File: src/rtl/subtree_rr_scheduler.sv
// Round-robin grant scheduler for the children of one hierarchy node, with a hold limit.
// Optional grant/timeout statistics counters are enabled by defining SUBTREE_SCHED_STATS_EN.
module subtree_rr_scheduler #(
  parameter int NUM_REQ  = 5,
  parameter int MAX_HOLD = 16,
  parameter int ID_W     = $clog2(NUM_REQ)
) (
  input  logic               clk,
  input  logic               rst_n,
  input  logic               enable,
  input  logic [NUM_REQ-1:0] req,
  input  logic [NUM_REQ-1:0] done,
  output logic [NUM_REQ-1:0] gnt,
  output logic               gnt_valid,
  output logic [ID_W-1:0]    gnt_id,
  output logic               timeout_pulse
`ifdef SUBTREE_SCHED_STATS_EN
  ,
  output logic [15:0]        grant_total,
  output logic [7:0]         timeout_total
`endif
);

  localparam int HC_W = $clog2(MAX_HOLD);

  typedef enum logic {IDLE, GRANT} state_t;

  state_t             state_q, state_d;
  logic [ID_W-1:0]    ptr_q, ptr_d;
  logic [HC_W-1:0]    hold_cnt_q, hold_cnt_d;
  logic [NUM_REQ-1:0] gnt_q, gnt_d;
  logic               gnt_valid_q, gnt_valid_d;
  logic [ID_W-1:0]    gnt_id_q, gnt_id_d;
  logic               timeout_q, timeout_d;

  logic               found;
  logic [ID_W-1:0]    sel;
  logic [NUM_REQ-1:0] sel_onehot;
  logic               release_done;
  logic               release_to;
  logic               grant_start;

  // Rotating-priority search: first requester at or after ptr, wrapping at NUM_REQ-1.
  always_comb begin
    logic [ID_W:0]   idx;
    logic [ID_W-1:0] cand;
    found = 1'b0;
    sel   = '0;
    for (int k = 0; k < NUM_REQ; k++) begin
      idx = {1'b0, ptr_q} + (ID_W+1)'(k);
      if (idx >= (ID_W+1)'(NUM_REQ)) begin
        idx = idx - (ID_W+1)'(NUM_REQ);
      end
      cand = idx[ID_W-1:0];
      if (!found && req[cand]) begin
        found = 1'b1;
        sel   = cand;
      end
    end
  end

  for (genvar gi = 0; gi < NUM_REQ; gi++) begin : g_sel_dec
    assign sel_onehot[gi] = (sel == ID_W'(gi));
  end

  always_comb begin
    state_d      = state_q;
    ptr_d        = ptr_q;
    hold_cnt_d   = hold_cnt_q;
    gnt_d        = '0;
    gnt_valid_d  = 1'b0;
    gnt_id_d     = '0;
    timeout_d    = 1'b0;
    release_done = 1'b0;
    release_to   = 1'b0;
    grant_start  = 1'b0;
    case (state_q)
      IDLE: begin
        if (enable && found) begin
          state_d     = GRANT;
          gnt_d       = sel_onehot;
          gnt_valid_d = 1'b1;
          gnt_id_d    = sel;
          hold_cnt_d  = '0;
          grant_start = 1'b1;
        end
      end
      GRANT: begin
        // A completion in the final hold cycle wins over the timeout.
        release_done = done[gnt_id_q] | ~req[gnt_id_q];
        release_to   = (hold_cnt_q == HC_W'(MAX_HOLD-1)) & ~release_done;
        if (release_done || release_to) begin
          state_d    = IDLE;
          hold_cnt_d = '0;
          timeout_d  = release_to;
          ptr_d      = (gnt_id_q == ID_W'(NUM_REQ-1)) ? '0 : gnt_id_q + ID_W'(1);
        end else begin
          gnt_d       = gnt_q;
          gnt_valid_d = 1'b1;
          gnt_id_d    = gnt_id_q;
          hold_cnt_d  = hold_cnt_q + HC_W'(1);
        end
      end
      default: state_d = IDLE;
    endcase
  end

  always_ff @(posedge clk or negedge rst_n) begin
    if (!rst_n) begin
      state_q     <= IDLE;
      ptr_q       <= '0;
      hold_cnt_q  <= '0;
      gnt_q       <= '0;
      gnt_valid_q <= 1'b0;
      gnt_id_q    <= '0;
      timeout_q   <= 1'b0;
    end else begin
      state_q     <= state_d;
      ptr_q       <= ptr_d;
      hold_cnt_q  <= hold_cnt_d;
      gnt_q       <= gnt_d;
      gnt_valid_q <= gnt_valid_d;
      gnt_id_q    <= gnt_id_d;
      timeout_q   <= timeout_d;
    end
  end

  assign gnt           = gnt_q;
  assign gnt_valid     = gnt_valid_q;
  assign gnt_id        = gnt_id_q;
  assign timeout_pulse = timeout_q;

`ifdef SUBTREE_SCHED_STATS_EN
  logic [15:0] grant_total_q, grant_total_d;
  logic [7:0]  timeout_total_q, timeout_total_d;

  always_comb begin
    grant_total_d   = grant_total_q;
    timeout_total_d = timeout_total_q;
    if (grant_start && grant_total_q != 16'hFFFF) begin
      grant_total_d = grant_total_q + 16'd1;
    end
    if (release_to && timeout_total_q != 8'hFF) begin
      timeout_total_d = timeout_total_q + 8'd1;
    end
  end

  always_ff @(posedge clk or negedge rst_n) begin
    if (!rst_n) begin
      grant_total_q   <= '0;
      timeout_total_q <= '0;
    end else begin
      grant_total_q   <= grant_total_d;
      timeout_total_q <= timeout_total_d;
    end
  end

  assign grant_total   = grant_total_q;
  assign timeout_total = timeout_total_q;
`endif

  gnt_onehot_a: assert property (@(posedge clk) disable iff (!rst_n) $onehot0(gnt_q));

endmodule

File: config.mk
export PLATFORM = asap7
export DESIGN_NAME = subtree_rr_scheduler
export DESIGN_NICKNAME = d
export VERILOG_FILES = /design/src/rtl/subtree_rr_scheduler.sv
export SDC_FILE = /design/constraint.sdc
export NUM_CORES = 1
export LEC_CHECK = 0
export BUFFER_PORTS_ARGS = -buffer_cell BUFx4_ASAP7_75t_R
export CAP_MARGIN = 20
export CORE_MARGIN = 3
export CORE_UTILIZATION = 63
export CORNER = BC
export DETAILED_ROUTE_END_ITERATION = 12
export GPL_TIMING_DRIVEN = 1
export PLACE_DENSITY_LB_ADDON = 0.12
export REMOVE_ABC_BUFFERS = 1
export SLEW_MARGIN = 20
export SYNTH_ARGS = -nofsm -noshare
export SYNTH_HDL_FRONTEND = slang
export SYNTH_SLANG_ARGS = --single-unit
File: constraint.sdc
# times in ps, capacitances in fF
create_clock -name clk -period 430 [get_ports clk]
set_input_delay 86 -clock clk [delete_from_list [all_inputs] [get_ports clk]]
set_output_delay 86 -clock clk [all_outputs]
set_load 0.5 [all_outputs]
==> results of run 1 <==
==> layout by cell type, fill, tap and decap left out, types with 2 or more instances in the layout <==
cell type,instances
BUFx4,22
INVx1,19
AND2x2,18
DFFASRHQNx1,16
TIEHIx1,16
OA21x2,14
AO21x1,14
NAND2x1,10
OR3x1,10
AND3x1,10
NOR2x1,9
OAI21x1,9
OAI22x1,8
AO32x1,5
AOI21x1,5
OR2x2,4
OA211x2,3
BUFx2,3
BUFx3,3
INVx2,2
OA22x2,2
AOI211x1,2
OR5x1,2
AOI221x1,2
OR4x1,2
XNOR2x2,2
XOR2x2,2
AO22x1,2
==> layout make-up <==
class / instances / area [µm²]
tie cells: 16 / 0.700
multi-input cells: 146 / 16.1
flip-flops and latches: 16 / 6.07
repair buffers: 25 / 2.51
clock buffers: 4 / 0.394
inverters: 21 / 0.948
well taps: 44 / 1.28
fillers: 201 / 8.59
==> final timing paths <==
check                           endpoint     start
min reg2reg                       gnt[2]    gnt[2]
max in group asynchronous         gnt[2]     rst_n
min                               gnt[2]    gnt[2]
max                               gnt[1]  ptr_q[0]
min in group asynchronous  hold_cnt_q[2]     rst_n
max reg2reg                       gnt[1]  ptr_q[0]
==> per-layer routing <==
layer,vias to the layer above,global-route usage [%],routed length [µm]
M1,748,-,-
M2,1060,9.96,202
M3,136,8.41,259
M4,12,1.20,56
M5,0,1.19,16
M6,0,0,0
M7,-,0,0
==> report_power, final <==
group | leakage, nW | internal (mW) | switching [mW]
Clock | 0.283 | 0.0198 | 0.0170
Combinational | 13.0 | 0.226 | 0.268
Sequential | 1.70 | 0.0738 | 0.0292
==> sequential cells by signal, indices dropped and copies added (netlist names) <==
register	flops
timeout_pulse	1
gnt_id	2
gnt	5
ptr_q	3
hold_cnt_q	4
gnt_valid	1
==> logic make-up after synthesis <==
logic type / after synthesis
simple gates: 69
buf+inv: 35
other cells: 1
xor+xnor: 4
compound gates: 73
flops: 16
==> per-stage QoR <==
stage | power [mW] | area [µm²] | utilization, % | hold WS, ps | instances
finish | 0.634 | 28.0 | 76.5 | 38.9 | 272
global route | 0.657 | 28.0 | 76.5 | 40.5 | 272
CTS | 0.633 | 28.0 | 76.5 | 38.8 | 272
detailed placement | 0.595 | 27.6 | 75.4 | 38.9 | 268
global placement | 0.588 | 27.6 | 75.4 | 38.6 | 268
floorplan | 0.520 | 23.8 | - | 37.4 | 199
==> worst register-to-register path, stage by stage, from the launching register on <==
cell and delay [ps]:
DFFASRHQNx1 72, INVx2 33, AO21x2 34, AO32x1 24, OA33x2 35, OR5x1 55
NOR3x2 18, AND3x1 24, AOI21x1 15, OAI22x1 17
==> impl_results.md, run 1 <==
* Crit-path cells: INVx2, AO21x2, AO32x1, OA33x2, OR5x1, NOR3x2, AND3x1, AOI21x1, OAI22x1
* Hold Path Stages at 1
* Overflow after GRT at 0
* CP Capture Type: flop
* Simple-Gate Fraction of Synth Area at around 27%
* RSZ-0062 raised after global routing: no
* Post-synthesis adder-cell area fraction at 0%
* WL final at between 500 and 600 µm
* Core area at 36.6 µm²
* Largest family of logic cells by synthesized area: compound AO/OA/AOI/OAI gates
* Final period utilization at between 70% and 80%
* Cell count after synthesis at approximately 200
* Starting Density at 66.4%
* Final setup margin at between 80 and 90 ps
* Sink Count at 16
* Worst min path class: flop to flop
* Cts repair resizes at 0
* Largest cells by area after synthesis: DFFASRHQNx1 (25%), AND2x2 (6.5%), OA21x2 (5.9%)
* I/O pins at 23
* Crit-path slowest cell: DFFASRHQNx1
* Row cnt at 22
* Share of cells above drive strength 1 at a little over a third
* Xor and xnor area share after synthesis at under 10%
* Slew Viols, Final at 0
* Worst-Margin Slew at 87.2 ps
* Synth Register Bits at 16
* Clk root buf: BUFx2
* R2R Setup Slk at 89 ps
* DIE AREA at between 100 and 150 µm²
* Vias after detailed routing at 1,956
* Reg2Reg Depth at 9
* F_max at just under 3 GHz
* TritonRoute pass-1 iters at 3
* Final ANT Viol Nets at 0
* HPWL Detailed at 431 µm
* Finish-stage setup viols at 0
* Warnings from Yosys at 1
* Status: completed
* Clock transition at path regs at 20 ps
* Post-layout min period at 341 ps
* CP arrival at approximately 360 ps
* Slew headroom at around 73%
* Global-route wire length before repair at 865 µm
* Residual DRC count at 0
* CTS Hold Bufs at 0
* PortBufs at 22
* Count leader, synth: INVx1
* Final Hold Vio Count at 0
* Later-pin clock latency in the skew report at 32 ps
* Area leader, netlist: DFFASRHQNx1
* Final Wtd Congestion at 0.546
* 1st-iter DRT viols at 35
* Inserted Clock Buffers at 3
* Area delta synth->final at 15.3%
* Commonest cells in the netlist: INVx1 (19), AND2x2 (18), DFFASRHQNx1 (16)
* Crit path largest cell delay at between 70 and 80 ps
* GRT Resource Usage Total at 4.30%
* Htree depth at 1
* CP Launch Type: flop
* Clock Tree Buf Depth at 2
* Worst-path maximum fanout at 12
* Die H at between 10 and 15 µm
* Max Cap Viol at 0
* Worst Path Class, Setup: flop to flop
* Layout net count at around 240
* Asr flop ratio synth at 100%
* Synthesized area per cell at 0.123 µm²
* VDD IR-drop max at 6290 µV
* Via density at ~7
* Power Density at 22,700 nW/µm²
* WP depth at 9
* Compound-cell area share of the yosys netlist at between 30% and 40%
* Seq/Total Area, Yosys at 25.0%
* CTS tree: done
* Die Wd at roughly 12 µm
* Crit path buf inv count at 1
* Largest net degree at the start of global routing at 21
* Avg WL per Cell at between 1.5 and 2 µm
* Sum Neg Setup Slack at 0 ps
* Leak at around 15 nW
* Ant. Diodes at 0
* Place WS at 83.6 ps
* Clock Skews at 2.11 ps
* Critical Path RT at 448 ps
* Synth unique cells at 39
* Postcts setup bufs at 0
* Commonest register cell after synthesis: DFFASRHQNx1
* Mapped cell area at around 24 µm²
* Synth top area share at between 20% and 30%
* Critical path's top delay family: compound AO/OA/AOI/OAI gates
* Vias in the first global route at between 1,500 and 2,000
Power figures use the tool's default switching activity.
==> run 2, diff against run 1 <==
Settings changed: CORE_UTILIZATION 63 to 59.
Clock period 430 ps to 350 ps, I/O delays scaled along.
==> run 2 against run 1 <==
Count of clock-buffer cells in the layout did not move. Non-clock buffer count rose by 3. Combinational power rose by 24%. Critical path type unchanged. Largest cell class unchanged.
==> impl_results.md, run 2 (synthesis results as in run 1) <==
* Row cnt at 22 (unchanged)
* Vias after detailed routing at 1,943 (was 1,956)
* Reg2Reg Depth at 9 (unchanged)
* Overflow after GRT at 0 (unchanged)
* Power Density at 27,900 nW/µm² (was 22,700 nW/µm²)
* Htree depth at 1 (unchanged)
* Commonest non-fill, non-tap cell in the layout: BUFx4 (unchanged)
* CP arrival at 342 ps (was 359 ps)
* Die H at 12.4 µm (was 12.2 µm)
* Die Wd at 12.4 µm (was 12.2 µm)
* Inserted Clock Buffers at 3 (unchanged)
* Leak at 15.2 nW (was 14.9 nW)
* Final ANT Viol Nets at 0 (unchanged)
* Finish-stage setup viols at 0 (unchanged)
* Final core occ at 74.6% (was 76.5%)
* Post-layout min period at 322 ps (was 341 ps)
* I/O pins at 23 (unchanged)
* Via density at 7.07 (was 7.19)
* Cell mode on critical path: OA21x2
* Commonest cells after routing, fill and taps aside: BUFx4 (22), INVx1 (19), AND2x2 (18) (unchanged)
* Final Wtd Congestion at 0.496 (was 0.546)
* TritonRoute pass-1 iters at 3 (unchanged)
* R2R Setup Slk at 28 ps (was 89 ps)
* VDD IR-drop max at 7320 µV (was 6290 µV)
* Worst Path Class, Setup: flop to flop (unchanged)
* Crit-path slowest cell: DFFASRHQNx1 (unchanged)
* Share of cells above drive strength 1 at 37.2% (was 36.4%)
* Crit path buf inv count at 1 (unchanged)
* Critical Path RT at 370 ps (was 448 ps)
* Area delta synth->final at 16.3% (was 15.3%)
* GRT Resource Usage Total at 4.23% (was 4.30%)
* CTS Hold Bufs at 0 (unchanged)
* Worst-path maximum fanout at 8 (was 12)
* CP Launch Type: flop (unchanged)
* F_max at 3.11 GHz (was 2.93 GHz)
* Layout net count at 245 (was 242)
* Worst-Margin Slew at 78.3 ps (was 87.2 ps)
* Global-route wire length before repair at 851 µm (was 865 µm)
* HPWL Detailed at 438 µm (was 431 µm)
* Slew headroom at 75.5% (was 72.7%)
* RSZ-0062 raised after global routing: no (unchanged)
* Clock Skews at 2.85 ps (was 2.11 ps)
* Slew Viols, Final at 0 (unchanged)
* CTS tree: done (unchanged)
* Starting Density at 64.1% (was 66.4%)
* Clock transition at path regs at 19 ps (was 20 ps)
* DIE AREA at 154 µm² (was 149 µm²)
* Clock Tree Buf Depth at 2 (unchanged)
* Worst hold slack at 37.5 ps (was 38.9 ps)
* Postcts setup bufs at 0 (unchanged)
* WP depth at 9 (unchanged)
* Clk root buf: BUFx2 (unchanged)
* Status: completed (unchanged)
* 1st-iter DRT viols at 102 (was 35)
* Largest register FFs at 5 (unchanged)
* Ant. Diodes at 0 (unchanged)
* CP Capture Type: flop (unchanged)
* Crit-path cells: BUFx3, NOR2x1, AO32x1, OA33x2, OR5x1, OA21x2, OR2x6, OA21x2, OAI21x1 (was INVx2, AO21x2, AO32x1, OA33x2, OR5x1, NOR3x2, AND3x1, AOI21x1, OAI22x1)
* Final Hold Vio Count at 0 (unchanged)
* WL final at 539 µm (was 534 µm)
* Max Cap Viol at 0 (unchanged)
* Final period utilization at 91.9% (was 79.3%)
* PortBufs at 22 (unchanged)
* Later-pin clock latency in the skew report at 33 ps (was 32 ps)
* Crit path largest cell delay at 64 ps (was 72 ps)
* Residual DRC count at 0 (unchanged)
* Largest net degree at the start of global routing at 21 (unchanged)
* Critical path's top delay family: compound AO/OA/AOI/OAI gates (unchanged)
* Avg WL per Cell at 1.96 µm (about the same)
* Core area at 37.8 µm² (was 36.6 µm²)
* Vias in the first global route at 1,721 (was 1,817)
* Overall Power at 0.787 mW (was 0.634 mW)
* Worst min path class: primary input to asynchronous set/reset pin (was flop to flop)
* Cts repair resizes at 0 (unchanged)
* Sink Count at 16 (unchanged)
run 2: changes by cell type in the layout (fill, tap and decap cells not counted):
cell,previous run,this run
BUFx3,3,6
run 2: worst reg2reg max path, stage by stage, from the launching register on:
cell,delay [ps]
DFFASRHQNx1,64
BUFx3,28
NOR2x1,22
AO32x1,31
OA33x2,35
OR5x1,54
OA21x2,29
OR2x6,23
OA21x2,15
OAI21x1,9
run 2: worst paths after layout:
| check | start | end |
|---|---|---|
| worst max-delay path | ptr_q[0] | hold_cnt_q[1] |
| worst min-delay path | rst_n | hold_cnt_q[0] |
| worst max register to register | ptr_q[0] | hold_cnt_q[1] |
| worst min register to register | gnt[0] | gnt[0] |
| max in group asynchronous | rst_n | gnt[4] |
| min in group clk | gnt[0] | gnt[0] |
run 2: stage by stage:
stage	instance area (µm²)	setup TNS, ps	setup WS, ps	cells
floorplan	23.8	-28.8	-7.70	199
global placement	27.8	0	23.6	271
detailed placement	27.8	0	20.2	271
CTS	28.2	0	30.5	275
global route	28.2	0	23.7	275
finish	28.2	0	28.3	275
run 2: power by group:
part           switching (mW)  internal, mW
sequential             0.0382        0.0907
combinational           0.328         0.284
clock                  0.0218        0.0244
run 2: per-layer routing:
layer	up-vias	wire (µm)	global-route usage (%)
M7	-	0	0
M6	0	0	0
M5	0	16	1.22
M4	13	94	2.17
M3	146	248	7.81
M2	1030	180	9.43
M1	754	-	-
run 2: area by class of cell:
type	count	area [µm²]
inverter	21	0.948
multi-input combinational	146	16.1
tie	16	0.700
sequential	16	6.07
tap	44	1.28
clock buffer	4	0.394
timing repair buffer	28	2.77
fill	206	9.61
